<file path="src/rtl/vend_ctrl_param.sv">
// ---------------------------------------------------------------------------
// vend_ctrl_param
//   Parametrised vending-machine controller. Accepts one coin per cycle from
//   up to three debounced coin channels, accumulates credit, vends once credit
//   reaches PRICE, then pays change (or refunds on cancel / inactivity) under
//   a change_valid / change_ack handshake. Drives two BCD display digits.
//
// Ports
//   clk           system clock (50 MHz)
//   rst_n         asynchronous active-low reset
//   coin[2:0]     one-cycle coin pulses, coin[0] has highest priority
//   cancel        one-cycle cancel pulse (honoured only while collecting)
//   change_ack    payout mechanism has taken change_val
//   vend          high for VEND_CYC cycles while dispensing
//   change_val    change / refund amount, valid while change_valid
//   change_valid  change / refund pending
//   coin_reject   one-cycle pulse, a coin pulse was not accepted
//   disp_tens     BCD tens of displayed value
//   disp_ones     BCD ones of displayed value
//   led[5:0]      [0] IDLE [1] COLLECT [2] VEND [3] CHANGE [4] REFUND
//                 [5] reject seen since IDLE was last entered
// ---------------------------------------------------------------------------
module vend_ctrl_param #(
  parameter int PRICE       = 25,
  parameter int COIN0_VAL   = 5,
  parameter int COIN1_VAL   = 10,
  parameter int COIN2_VAL   = 50,
  parameter int CREDIT_MAX  = 99,
  parameter int VEND_CYC    = 25_000_000,
  parameter int TIMEOUT_CYC = 500_000_000
) (
  input  logic       clk,
  input  logic       rst_n,
  input  logic [2:0] coin,
  input  logic       cancel,
  input  logic       change_ack,
  output logic       vend,
  output logic [6:0] change_val,
  output logic       change_valid,
  output logic       coin_reject,
  output logic [3:0] disp_tens,
  output logic [3:0] disp_ones,
  output logic [5:0] led
);

  // Counters run 0 .. N-1, so N values need clog2(N) bits (at least one).
  localparam int VEND_W = (VEND_CYC    > 1) ? $clog2(VEND_CYC)    : 1;
  localparam int TO_W   = (TIMEOUT_CYC > 1) ? $clog2(TIMEOUT_CYC) : 1;

  typedef enum logic [2:0] {
    S_IDLE,
    S_COLLECT,
    S_VEND,
    S_CHANGE,
    S_REFUND
  } state_t;

  state_t            state, state_nxt;
  logic [6:0]        credit, credit_nxt;
  logic [6:0]        change_val_nxt;
  logic [VEND_W-1:0] vend_cnt, vend_cnt_nxt;
  logic [TO_W-1:0]   to_cnt, to_cnt_nxt;
  logic              reject_seen;

  // Coin arbitration: lowest index wins, value widened to 8 bits so an
  // overflowing sum is still visible before it is compared to CREDIT_MAX.
  logic [2:0] coin_win;
  logic [7:0] coin_val;
  logic [7:0] credit_base;
  logic [7:0] credit_sum;
  logic       coin_open;
  logic       coin_ok;
  logic       reject_nxt;
  logic [6:0] disp_val;

  // NOTE: every signal assigned in an always_comb gets a default first, so
  // no path through the block leaves it unassigned and no latch is inferred.
  always_comb begin
    coin_win = 3'b000;
    coin_val = 8'd0;
    if (coin[0]) begin
      coin_win = 3'b001;
      coin_val = 8'(COIN0_VAL);
    end else if (coin[1]) begin
      coin_win = 3'b010;
      coin_val = 8'(COIN1_VAL);
    end else if (coin[2]) begin
      coin_win = 3'b100;
      coin_val = 8'(COIN2_VAL);
    end
  end

  assign credit_base = (state == S_IDLE) ? 8'd0 : {1'b0, credit};
  assign credit_sum  = credit_base + coin_val;
  // Coins are only taken while idle or collecting; a cancel in COLLECT beats
  // a same-cycle coin (cancel has no effect in IDLE, so the coin proceeds).
  assign coin_open   = (state == S_IDLE) || ((state == S_COLLECT) && !cancel);
  assign coin_ok     = coin_open && (coin_win != 3'b000) &&
                       (credit_sum <= 8'(CREDIT_MAX));
  // Any pulse that is not the accepted winner is a reject.
  assign reject_nxt  = |(coin & ~(coin_ok ? coin_win : 3'b000));

  // Next-state and datapath logic.
  always_comb begin
    state_nxt      = state;
    credit_nxt     = credit;
    change_val_nxt = change_val;
    vend_cnt_nxt   = vend_cnt;
    to_cnt_nxt     = to_cnt;
    case (state)
      S_IDLE: begin
        credit_nxt   = '0;
        vend_cnt_nxt = '0;
        to_cnt_nxt   = '0;
        if (coin_ok) begin
          credit_nxt = credit_sum[6:0];
          state_nxt  = (credit_sum >= 8'(PRICE)) ? S_VEND : S_COLLECT;
        end
      end
      S_COLLECT: begin
        if (cancel) begin
          state_nxt      = S_REFUND;
          change_val_nxt = credit;
          to_cnt_nxt     = '0;
        end else if (coin_ok) begin
          credit_nxt = credit_sum[6:0];
          to_cnt_nxt = '0;
          if (credit_sum >= 8'(PRICE)) state_nxt = S_VEND;
        end else if (to_cnt == TO_W'(TIMEOUT_CYC - 1)) begin
          state_nxt      = S_REFUND;
          change_val_nxt = credit;
          to_cnt_nxt     = '0;
        end else begin
          to_cnt_nxt = to_cnt + TO_W'(1);
        end
      end
      S_VEND: begin
        if (vend_cnt == VEND_W'(VEND_CYC - 1)) begin
          vend_cnt_nxt   = '0;
          change_val_nxt = credit - 7'(PRICE);
          if (credit != 7'(PRICE)) begin
            state_nxt = S_CHANGE;
          end else begin
            state_nxt  = S_IDLE;
            credit_nxt = '0;
          end
        end else begin
          vend_cnt_nxt = vend_cnt + VEND_W'(1);
        end
      end
      S_CHANGE, S_REFUND: begin
        if (change_ack) begin
          state_nxt      = S_IDLE;
          credit_nxt     = '0;
          change_val_nxt = '0;
        end
      end
      default: begin
        state_nxt  = S_IDLE;
        credit_nxt = '0;
      end
    endcase
  end

  // NOTE: sequential state uses non-blocking assignments so every register
  // samples values from before the edge, independent of statement order.
  always_ff @(posedge clk or negedge rst_n) begin
    if (!rst_n) begin
      state       <= S_IDLE;
      credit      <= '0;
      change_val  <= '0;
      vend_cnt    <= '0;
      to_cnt      <= '0;
      coin_reject <= 1'b0;
      reject_seen <= 1'b0;
    end else begin
      state       <= state_nxt;
      credit      <= credit_nxt;
      change_val  <= change_val_nxt;
      vend_cnt    <= vend_cnt_nxt;
      to_cnt      <= to_cnt_nxt;
      coin_reject <= reject_nxt;
      // Entering IDLE clears the sticky reject flag.
      if ((state_nxt == S_IDLE) && (state != S_IDLE)) reject_seen <= 1'b0;
      else if (reject_nxt)                            reject_seen <= 1'b1;
    end
  end

  // Output decode from the current state.
  always_comb begin
    vend         = (state == S_VEND);
    change_valid = (state == S_CHANGE) || (state == S_REFUND);
    led          = {reject_seen,
                    state == S_REFUND,
                    state == S_CHANGE,
                    state == S_VEND,
                    state == S_COLLECT,
                    state == S_IDLE};
    disp_val     = change_valid ? change_val : credit;
  end

  // Registered BCD conversion; the displayed value never exceeds 99.
  always_ff @(posedge clk or negedge rst_n) begin
    if (!rst_n) begin
      disp_tens <= 4'd0;
      disp_ones <= 4'd0;
    end else begin
      disp_tens <= 4'(disp_val / 7'd10);
      disp_ones <= 4'(disp_val % 7'd10);
    end
  end

endmodule

</file>
<file path="config.mk">
export PLATFORM = asap7
export DESIGN_NAME = vend_ctrl_param
export DESIGN_NICKNAME = d
export VERILOG_FILES = /design/src/rtl/vend_ctrl_param.sv
export SDC_FILE = /design/constraint.sdc
export NUM_CORES = 1
export LEC_CHECK = 0
export ABC_CLOCK_PERIOD_IN_PS = 520
export BUFFER_PORTS_ARGS = -buffer_cell BUFx2_ASAP7_75t_R
export CELL_PAD_IN_SITES_DETAIL_PLACEMENT = 1
export CELL_PAD_IN_SITES_GLOBAL_PLACEMENT = 1
export CORE_UTILIZATION = 42
export CORNER = BC
export DETAILED_ROUTE_END_ITERATION = 8
export GPL_TIMING_DRIVEN = 0
export HOLD_SLACK_MARGIN = 15.0
export PLACE_DENSITY = 0.8
export SLEW_MARGIN = 20
export SYNTH_ARGS = -nofsm -noshare
export SYNTH_HDL_FRONTEND = slang
export SYNTH_SLANG_ARGS = --single-unit
</file>
<file path="constraint.sdc">
# times in ps, capacitances in fF
create_clock -name clk -period 520 [get_ports clk]
set_input_delay 130 -clock clk [delete_from_list [all_inputs] [get_ports clk]]
set_output_delay 130 -clock clk [all_outputs]
set_load 5 [all_outputs]
</file>
==> Word-level counts from Yosys, hierarchy flattened <==
Cells that the tools add are included.
{ "op_classes": {"n_addsub": 4, "multipliers": 0, "div": 2, "n_lt_le_gt_ge": 2, "eq_ne": 14, "n_shift": 0, "n_mux": 39, "n_bitwise": 2, "reduce_logical": 19} }
{ "op_table": {"columns": ["cell", "n"], "rows": [
  ["$mux 29", 3],
  ["$mux 7", 12],
  ["$pmux 29 s2", 1],
  ["$pmux 25 s2", 1],
  ["$mux 3", 11],
  ["$add 29x1->29 const B", 1],
  ["$eq 29x29->1 const B", 1],
  ["$pmux 7 s4", 1],
  ["$add 25x1->25 const B", 1],
  ["$eq 25x25->1 const B", 1],
  ["$mux 25", 1],
  ["$pmux 7 s3", 1],
  ["$mux 6", 2],
  ["$pmux 3 s4", 1],
  ["$reduce_and 5->1", 2],
  ["$reduce_bool 3->1", 3],
  ["$add 7x8->8", 1],
  ["$ge 8x5->1 const B", 1],
  ["$le 8x7->1 const B", 1],
  ["$mux 8", 1],
  ["$div 7x4->7 const B", 1],
  ["$mod 7x4->7 const B", 1],
  ["$ne 7x5->1 const B", 1],
  ["$sub 7x5->7 const B", 1],
  ["18 further kinds", 31]
]} }
{ "totals": {"regBits": 81, "latchBits": 0, "mem_bits_rw": 0, "mem_bits_ro": 0, "in_bits": 7, "output_inout_bits": 24, "wordCells": 91, "mem_count": 0} }

==> Logic depth before layout (Yosys ltp) <==
Gate-level depths: netlist of run 1.
{ "logic_depth": {"word_depth": 12, "depth_mapped": 15, "depth_no_buf": 12} }

==> Least setup slack after synthesis of run 1 <==
OpenSTA, ideal clock, no wires.
{ "synth_timing": {"kind": "input port to flip-flop", "startpoint": "in coin[1]", "endpoint": "reg change_val[6]", "arrival_ps": 423.3, "required_ps": 505.3, "setup_slack_ps": 82.0, "path_stages": 13, "path_buffers": 2, "path_cell_list": "BUFx2 > OR2x2 > NAND2x1 > FAx1 > AOI211x1 > OR5x1 > AND3x1 > OR4x1 > AO221x1 > AO21x1 > BUFx3 > NAND2x1 > OA21x2"} }
{ "synth_between": {"elab_chain_len": 7, "elab_cells_between_ends": 11, "cone_classes": "1 x add/sub; 1 x order compare; 1 x eq/ne; 4 x mux; 4 x reduce/logical"} }
{ "synth_rtl": {"columns": ["element", "line_no", "rtl"], "rows": [
  ["start: declaration", "34", "input logic [2:0] coin,"],
  ["$mux 6 or $mux 3 (tied branches)", "84", "end else if (coin[1]) begin"],
  ["$mux 8 or $mux 3 (tied branches)", "81", "if (coin[0]) begin"],
  ["$add 7x8->8 or $reduce_bool 3->1 (tied branches)", "94, 98", null],
  ["$le 8x7->1 or $logic_and 1x1->1 (tied branches)", "99, 98", null],
  ["$logic_and 1x1->1 (*)", "98", "assign coin_ok = coin_open && (coin_win != 3'b000) &&"],
  ["$ne 3x3->1 (no source line) (*)", null, null],
  ["$reduce_and 5->1 (no source line) (*)", null, null],
  ["end signal: assignment", "179", "change_val <= change_val_nxt;"],
  ["end: declaration", "38", "output logic [6:0] change_val,"]
]} }
Mark *: on every way between the ends. The rest lies on a longest branch, timed or not.
A chain may end at the register's enable or synchronous reset.

==> Worst setup path in the final report of run 1 <==
{ "layout_timing": {"startpoint": "reg state[2]", "endpoint": "reg to_cnt[9]"} }
{ "layout_between": {"elab_chain_len": 8, "elab_cells_between_ends": 13, "cone_classes": "1 x add/sub; 1 x order compare; 1 x eq/ne; 4 x mux; 6 x reduce/logical"} }
{ "layout_rtl": {"columns": ["element", "line_no", "rtl"], "rows": [
  ["start: declaration", "58", "state_t state, state_nxt;"],
  ["start signal: assignment", "177", "state <= state_nxt;"],
  ["$logic_not 3->1 or $eq 3x1->1 (tied branches)", "93, 97, 110", null],
  ["$mux 7 or $logic_and 1x1->1 (tied branches)", "93, 97", null],
  ["$add 7x8->8 or $logic_or 1x1->1 (tied branches)", "94, 97", null],
  ["$le 8x7->1 or $logic_and 1x1->1 (tied branches)", "99, 98", null],
  ["$logic_and 1x1->1", "98", null],
  ["$mux 29", "125", "end else if (coin_ok) begin"],
  ["$mux 29", "121", "if (cancel) begin"],
  ["$pmux 29 s2", "110", "case (state)"],
  ["end signal: assignment", "181", "to_cnt <= to_cnt_nxt;"],
  ["end: declaration", "62", "logic [TO_W-1:0] to_cnt, to_cnt_nxt;"]
]} }
Parallel ways exist; a longest one is shown, timed or not.

==> impl_metrics.toml, run 1 <==
[outcome]
status = "finished, final reports clean"

[drt]
wire_per_inst_um = 2.01
drt-initial-drc-count = 137
vias_per_cell = 7.18
drcViolationCount = 0
first_pass_iters = 2
antenna_left = 0
vias = 5822
drt_wl_total_mm = 1.63

[floorplanning]
die_area_um2 = 245
die_x_um = 15.7
core.rowCount = 50
die_y_um = 15.7
fp.coreArea_um2 = 184
initial_core_util_pct = 42.7
ioPinCount = 31

[final_layout]
regArea_um2 = 30.7
fillers = 1254
layout-drive-gt1-share_pct = 27.6
final_nets = 714
diodes = 0
area_delta_synth_final_pct = 14.7
multi_input_area_um2 = 42.9

[logic_synthesis]
synth.avg_cell_area_um2 = 0.134
ys_ff_latch = 81
synth_common_cells = "DFFASRHQNx1, INVx1, NAND2x1, AND3x1, OR3x1"
async_reset_ff_share_pct = 100
synth_top_area_share_pct = 39.2
synth-main-ff-cell = "DFFASRHQNx1"
postSynthCellCount = 584
seq_area_frac_synth_pct = 39.2
synthesis.area_um2 = 78.4
synth_warnings = 1
synth.distinct_cells = 42
synth_top_area_cell = "DFFASRHQNx1"
yosysMostFrequentCell = "DFFASRHQNx1"
synth.area.top_cells = "DFFASRHQNx1, NAND2x1, AND3x1"

[pwr]
power_density_mw_per_mm2 = 14100
p_leak_nw = 45.1
switching_power_mw = 0.584
seq_power_share_pct = 19.6
pwr-share-comb_pct = 65.8
p_clk_share_pct = 14.6
intPower_mw = 0.687
swShare_pct = 45.9
ir_drop_mv = 3.72

[global_route]
grt_max_degree = 36
overflow = 0
grt_pass1_wl_mm = 2.70
grt_pass1_vias = 5597
gr-usage-all-layers_pct = 8.31

[timing]
fmaxAchievable_mhz = 2140
setup_viol = 0
rsz0062_at_grt = "false"
final-hold-violation-count = 0
fin_skew_ps = 4.48
finalCriticalPeriod_ps = 467
tns_ps = 0
relSlewSlack_pct = 81.0
worstMarginPinSlew_ps = 61.0
setup_ws_ps = 53.0
fin_crit_sh_pct = 89.8
slew_violations = 0

[critical_path]
path_max_fanout = 10
cp.required_ps = 555
arrival_ps = 502
path_class = "flop to flop"
crit_path_start_kind = "flop"
rrSetupSlack_ps = 53
cp-end-kind = "flop"

[clock_network]
cts_resized = 0
cts_root_buf = "BUFx4"
clk_pin_slew_ps = 20
cts-htree-levels = 3
cts_buffers = 9
clock_sinks = 81
cts_setup_buffers = 0
cts_tree = "done"
max-clock-path-buffers = 2
cts_hold_buf = 0
clock_latency_ps = 50

[place]
gp_congestion = 0.554
port-buffer-count = 29
dp_hpwl_mm = 1.24
pre_cts_ws_ps = 44.4

[run]
max_cap_viol_count = 0

[min_path]
min_path_type = "flop to flop"
[power by group through the flow]
stage | logic, mW | registers [mW] | clock network, mW
4_1_cts | 0.835 | 0.250 | 0.188
6_report | 0.836 | 0.250 | 0.186
3_3_place_gp | 0.819 | 0.254 | 0
5_1_grt | 0.869 | 0.252 | 0.195
3_5_place_dp | 0.834 | 0.255 | 0
2_1_floorplan | 0.715 | 0.251 | 0
[through the flow]
step	cells	hold slack (ps)	util, %	total power, mW	instance area, um^2
floorplan	664	41.0	-	0.966	81.9
global placement	793	42.4	47.3	1.07	86.9
detailed placement	795	43.2	47.7	1.09	87.6
CTS	811	43.2	49.0	1.27	89.9
global route	811	45.0	49.0	1.32	89.9
finish	811	43.3	49.0	1.27	89.9
[logic make-up (layout without fill, tap and decap cells)]
family	Yosys count	after routing	synth area share (%)
compound gates	134	134	19.1
xor+xnor	24	24	4.91
fa+ha+maj	3	3	0.595
buf+inv	86	133	6.12
flops	81	81	39.2
other cells	1	81	0.0558
simple gates	255	255	30.1
[state kept, by name (all words and copies together), names as in the netlist]
| name | cells |
|---|---|
| reject_seen | 1 |
| state | 3 |
| vend_cnt | 25 |
| to_cnt | 29 |
| coin_reject | 1 |
| disp_tens | 4 |
| change_val | 7 |
| credit | 7 |
| disp_ones | 4 |
[path summary, 6_finish.rpt]
check	start	end	cells past startpoint
max reg2reg	state[2]	to_cnt[9]	15
min reg2reg	vend_cnt[2]	vend_cnt[2]	1
min in group asynchronous	rst_n	vend_cnt[20]	1
max	state[2]	to_cnt[9]	15
max in group asynchronous	rst_n	credit[6]	2
min	vend_cnt[2]	vend_cnt[2]	1
[worst max-delay path, cell delays in order, from the launching register on]
cell and delay (ps):
DFFASRHQNx1 53, BUFx3 27, NAND3x2 18, INVx1 19
BUFx2 29, OR3x1 30, FAx1 25, AOI211x1 31
OR5x1 37, AND3x1 23, OR4x1 34, AOI22x1 23
NAND2x1 14, OAI21x1 31, BUFx3 29, AND3x1 21
[placed cells by master (no fill, tap or decap), drive strengths merged, types with 2 or more instances in the layout]
cell type	count
MAJ	2
OAI21	19
XNOR2	10
AO32	7
AOI21	6
AND3	52
OAI22	2
OA31	2
AOI22	2
AOI211	3
AO21	41
AO221	7
OA211	8
TIEHI	81
OR3	44
OR5	3
BUF	73
OA21	32
INV	59
NOR2	11
DFFASRHQN	81
NAND3	3
OA22	2
AND2	29
AND4	12
NAND2	56
OR4	27
NOR3	2
XOR2	14
OR2	15
[cell type report]
class / instances / share of cell area (%)
tie: 81 / 3.94
multi-input combinational: 416 / 47.7
tap: 100 / 3.24
clock buffer: 13 / 2.06
timing repair buffer: 31 / 3.06
clock inverter: 3 / 0.567
inverter: 57 / 2.79
buffer: 29 / 2.54
sequential: 81 / 34.1
[metal layers]
metal	wire length, um	vias up	global-route usage (%)
M7	0	-	0
M6	0	0	0
M5	41	0	2.70
M4	87	38	1.30
M3	864	216	17.5
M2	639	3363	18.8
M1	-	2205	-
Note: power is estimated with default switching activity, not from simulation.
==> run 2: changes to the inputs <==
--- a/config.mk
+++ b/config.mk
@@ -15,6 +15,7 @@
 export GPL_TIMING_DRIVEN = 0
 export HOLD_SLACK_MARGIN = 15.0
 export PLACE_DENSITY = 0.8
+export RECOVER_POWER = 100
 export SLEW_MARGIN = 20
 export SYNTH_ARGS = -nofsm -noshare
 export SYNTH_HDL_FRONTEND = slang
==> impl_metrics.toml, run 2 (synthesis results as in run 1) <==
[final_layout]
diodes = 0
largest_registers = "to_cnt x29, vend_cnt x25"
largest_reg_flops = 29
top_register = "to_cnt"
layout-drive-gt1-share_pct = 27.3
fin_cells = 811
area_delta_synth_final_pct = 13.8
final_nets = 714
fin_util_pct = 48.6
final_cell_mix = "DFFASRHQNx1, TIEHIx1, INVx1"

[floorplanning]
die_y_um = 15.7
die_area_um2 = 245
die_x_um = 15.7
fp.coreArea_um2 = 184
ioPinCount = 31
core.rowCount = 50
initial_core_util_pct = 42.7

[drt]
dr.max_layer_used = "M5"
m2_length_um = 635
antenna_left = 0
drt-initial-drc-count = 142
drt_wl_total_mm = 1.63
vias_per_cell = 7.14
vias = 5791
wire_per_inst_um = 2.00
drcViolationCount = 0
wl_m4_um = 86
wl_m3_um = 860
first_pass_iters = 3

[critical_path]
crit_path_start_kind = "flop"
path_max_fanout = 10
cp.required_ps = 555
arrival_ps = 516
cp-end-kind = "flop"
path_class = "flop to flop"

[clock_network]
clk_pin_slew_ps = 20
clock_sinks = 81
cts_tree = "done"
cts-htree-levels = 3
cts_root_buf = "BUFx4"
cts_hold_buf = 0
max-clock-path-buffers = 2
clock_latency_ps = 49
cts_buffers = 9
cts_resized = 0
cts_setup_buffers = 0

[global_route]
gr-usage-all-layers_pct = 8.31
grt_pass1_vias = 5597
grt_max_degree = 36
overflow = 0
grt_pass1_wl_mm = 2.70

[timing]
final-hold-violation-count = 0
worstMarginPinSlew_ps = 124
slew_violations = 0
rsz0062_at_grt = "false"
finalCriticalPeriod_ps = 481
tns_ps = 0
fmaxAchievable_mhz = 2080
relSlewSlack_pct = 61.2
setup_viol = 0
fin_skew_ps = 3.93
fin_crit_sh_pct = 92.5

[place]
dp.cells = 795
gp_congestion = 0.554
port-buffer-count = 29
dp_hpwl_mm = 1.24

[min_path]
min_path_type = "flop to flop"

[run]
max_cap_viol_count = 0

[pwr]
ir_drop_mv = 3.71
p_leak_nw = 44.2
power_density_mw_per_mm2 = 14200

[outcome]
status = "finished, final reports clean"
==> run 2: area by class of cell <==
class,count,area (um^2)
fill,1262,94.5
multi-input combinational,416,42.7
sequential,81,30.7
tie,81,3.54
tap,100,2.92
inverter,57,2.49
timing repair buffer,31,2.26
buffer,29,2.25
clock buffer,13,1.85
clock inverter,3,0.510
==> run 2: metrics by stage <==
step	worst slack, ps	hold slack [ps]	cell area, um^2	total power [mW]
after floorplan	82.0	41.0	81.9	0.966
after global placement	48.8	42.4	86.9	1.07
after detailed placement	44.4	43.2	87.6	1.09
after CTS	56.3	43.2	89.9	1.27
after global routing	20.3	45.0	89.2	1.31
final	39.0	43.4	89.2	1.26
==> run 2: final timing paths <==
check	cells past startpoint	from	endpoint	slack [ps]
max	15	state[2]	to_cnt[9]	39
min	1	vend_cnt[2]	vend_cnt[2]	43
max reg2reg	15	state[2]	to_cnt[9]	39
min reg2reg	1	vend_cnt[2]	vend_cnt[2]	43
max in group asynchronous	2	rst_n	change_val[4]	355
min in group asynchronous	1	rst_n	vend_cnt[20]	84
==> run 2: metal layers <==
layer,vias up,track usage [%]
M7,-,0
M6,0,0
M5,0,2.70
M4,38,1.30
M3,211,17.5
M2,3336,18.8
M1,2206,-
==> run 2: critical path, cell delays in order, from the launching register on <==
cell and delay (ps):
DFFASRHQNx1 53, BUFx2 31, NAND3x1 26, INVx1 22, BUFx2 30, OR3x1 30
FAx1 25, AOI211x1 30, OR5x1 37, AND3x1 24, OR4x1 34, AOI22x1 23
NAND2x1 14, OAI21x1 31, BUFx3 29, AND3x1 21
==> run 2: report_power, final <==
part | switching, mW | total (mW) | leakage, nW | internal [mW]
registers | 0.0276 | 0.250 | 8.41 | 0.222
clock network | 0.0876 | 0.185 | 1.84 | 0.0975
logic | 0.465 | 0.829 | 34.0 | 0.363
total | 0.581 | 1.26 | 44.2 | 0.683
==> run 3: changes to the inputs <==
--- a/config.mk
+++ b/config.mk
@@ -11,6 +11,7 @@
 export CELL_PAD_IN_SITES_GLOBAL_PLACEMENT = 1
 export CORE_UTILIZATION = 42
 export CORNER = BC
+export CTS_BUF_LIST = BUFx16f_ASAP7_75t_R
 export DETAILED_ROUTE_END_ITERATION = 8
 export GPL_TIMING_DRIVEN = 0
 export HOLD_SLACK_MARGIN = 15.0
==> impl_metrics.toml, run 3 (synthesis results as in run 1) <==
[place]
port-buffer-count = 29
gp_congestion = 0.554
pre_cts_ws_ps = 44.4
dp_hpwl_mm = 1.24
placed_cell_area_um2 = 87.6

[timing]
finalCriticalPeriod_ps = 482
relSlewSlack_pct = 61.9
worstMarginPinSlew_ps = 122
fmaxAchievable_mhz = 2080
final-hold-violation-count = 0
setup_viol = 0
fin_crit_sh_pct = 92.6
tns_ps = 0
setup_ws_ps = 38.3
whs_ps = 43.7
rsz0062_at_grt = "false"
slew_violations = 0
fin_skew_ps = 4.44

[final_layout]
final_area_um2 = 90.5
fin_util_pct = 49.2
final_nets = 714
fillers = 1252
largest_registers = "to_cnt x29, vend_cnt x25"
final_cell_mix = "DFFASRHQNx1, TIEHIx1, INVx1"
regArea_um2 = 30.7
multi_input_area_um2 = 42.7
area_delta_synth_final_pct = 15.4
diodes = 0
top_register = "to_cnt"
layout-drive-gt1-share_pct = 27.3
largest_reg_flops = 29

[drt]
vias_per_cell = 7.07
drcViolationCount = 0
first_pass_iters = 4
drt-initial-drc-count = 128
wire_per_inst_um = 2.01
antenna_left = 0
drt_wl_total_mm = 1.63
vias = 5736

[global_route]
use_m4_pct = 1.96
grt_pass1_vias = 5620
grt_pass1_wl_mm = 2.71
gr-usage-all-layers_pct = 8.35
grt_max_degree = 36
overflow = 0
busiest_layer = "M2"
use_m3_pct = 17.6
grt_use_m2_pct = 18.8

[clock_network]
clock_latency_ps = 40
cts_buffers = 9
clock_sinks = 81
cts-htree-levels = 3
cts_setup_buffers = 0
cts_hold_buf = 0
cts_root_buf = "BUFx16f"
max-clock-path-buffers = 2
cts_tree = "done"
clk_pin_slew_ps = 9
cts_resized = 0

[critical_path]
arrival_ps = 505
path_max_fanout = 10
path_cells = "BUFx2, NAND3x1, INVx1, BUFx2, OR3x1, FAx1, AOI211x1, OR5x1, AND3x1, OR4x1, AOI22x1, NAND2x1, OAI21x1, BUFx3, AND3x1"
crit_path_start_kind = "flop"
cp.required_ps = 543
cp_slowest_cell = "DFFASRHQNx1"
path_class = "flop to flop"
critPathMaxStageDelay_ps = 50
cp-end-kind = "flop"

[pwr]
swShare_pct = 44.4
switching_power_mw = 0.599
ir_drop_mv = 3.80
seq_power_share_pct = 18.6
power_density_mw_per_mm2 = 14900
p_leak_nw = 45.7
pwr-share-comb_pct = 61.4
intPower_mw = 0.751
p_clk_share_pct = 20.0

[outcome]
status = "finished, final reports clean"

[min_path]
min_path_type = "flop to flop"

[floorplanning]
fp.coreArea_um2 = 184
ioPinCount = 31
die_y_um = 15.7
core.rowCount = 50
initial_core_util_pct = 42.7
die_area_um2 = 245
die_x_um = 15.7

[run]
max_cap_viol_count = 0
[run 3: changes by cell type in the layout (fill, tap and decap cells not counted), sizes merged]
cell and change:
INV +4, BUF -4
[run 3: worst max-delay path, delay by kind of cell (launching register included)]
kind | cells | cell delay, ps
adders and majority gates | 1 | 25
and+or+nand+nor | 7 | 187
buffers and inverters | 4 | 112
AOI/OAI and AO/OA | 3 | 85
DFF | 1 | 50
[run 3: power groups by stage]
stage                     Clock (mW)  Combinational [mW]  Sequential, mW
after global placement             0               0.819           0.254
after floorplan                    0               0.715           0.251
final                          0.270               0.828           0.252
after global routing           0.280               0.863           0.254
after detailed placement           0               0.834           0.255
after CTS                      0.273               0.836           0.252
[run 3: path summary, 6_finish.rpt]
path,startpoint,endpoint,slack [ps],cells past startpoint
setup / recovery,state[2],to_cnt[5],38,15
hold / removal,vend_cnt[2],vend_cnt[2],44,1
setup reg to reg,state[2],to_cnt[5],38,15
hold reg to reg,vend_cnt[2],vend_cnt[2],44,1
max in group asynchronous,rst_n,change_val[5],343,2
min in group asynchronous,rst_n,vend_cnt[14],97,1
[run 3: stage by stage]
stage / instances / total power [mW]
detailed placement: 795 / 1.09
CTS: 811 / 1.36
global placement: 793 / 1.07
global route: 811 / 1.40
floorplan: 664 / 0.966
finish: 811 / 1.35
[run 3: cell type report]
type | instances | share of cell area, %
Multi-Input combinational cell | 416 | 47.2
Sequential cell | 81 | 33.9
Tie cell | 81 | 3.92
Tap cell | 100 | 3.22
Clock buffer | 9 | 3.19
Inverter | 57 | 2.76
Timing Repair Buffer | 31 | 2.50
Buffer | 29 | 2.48
Clock inverter | 7 | 0.822
[run 3: metal layers]
metal  up-vias  wire [um]
M7           -          0
M6           0          0
M5           0         34
M4          34         93
M3         189        868
M2        3307        634
M1        2206          -
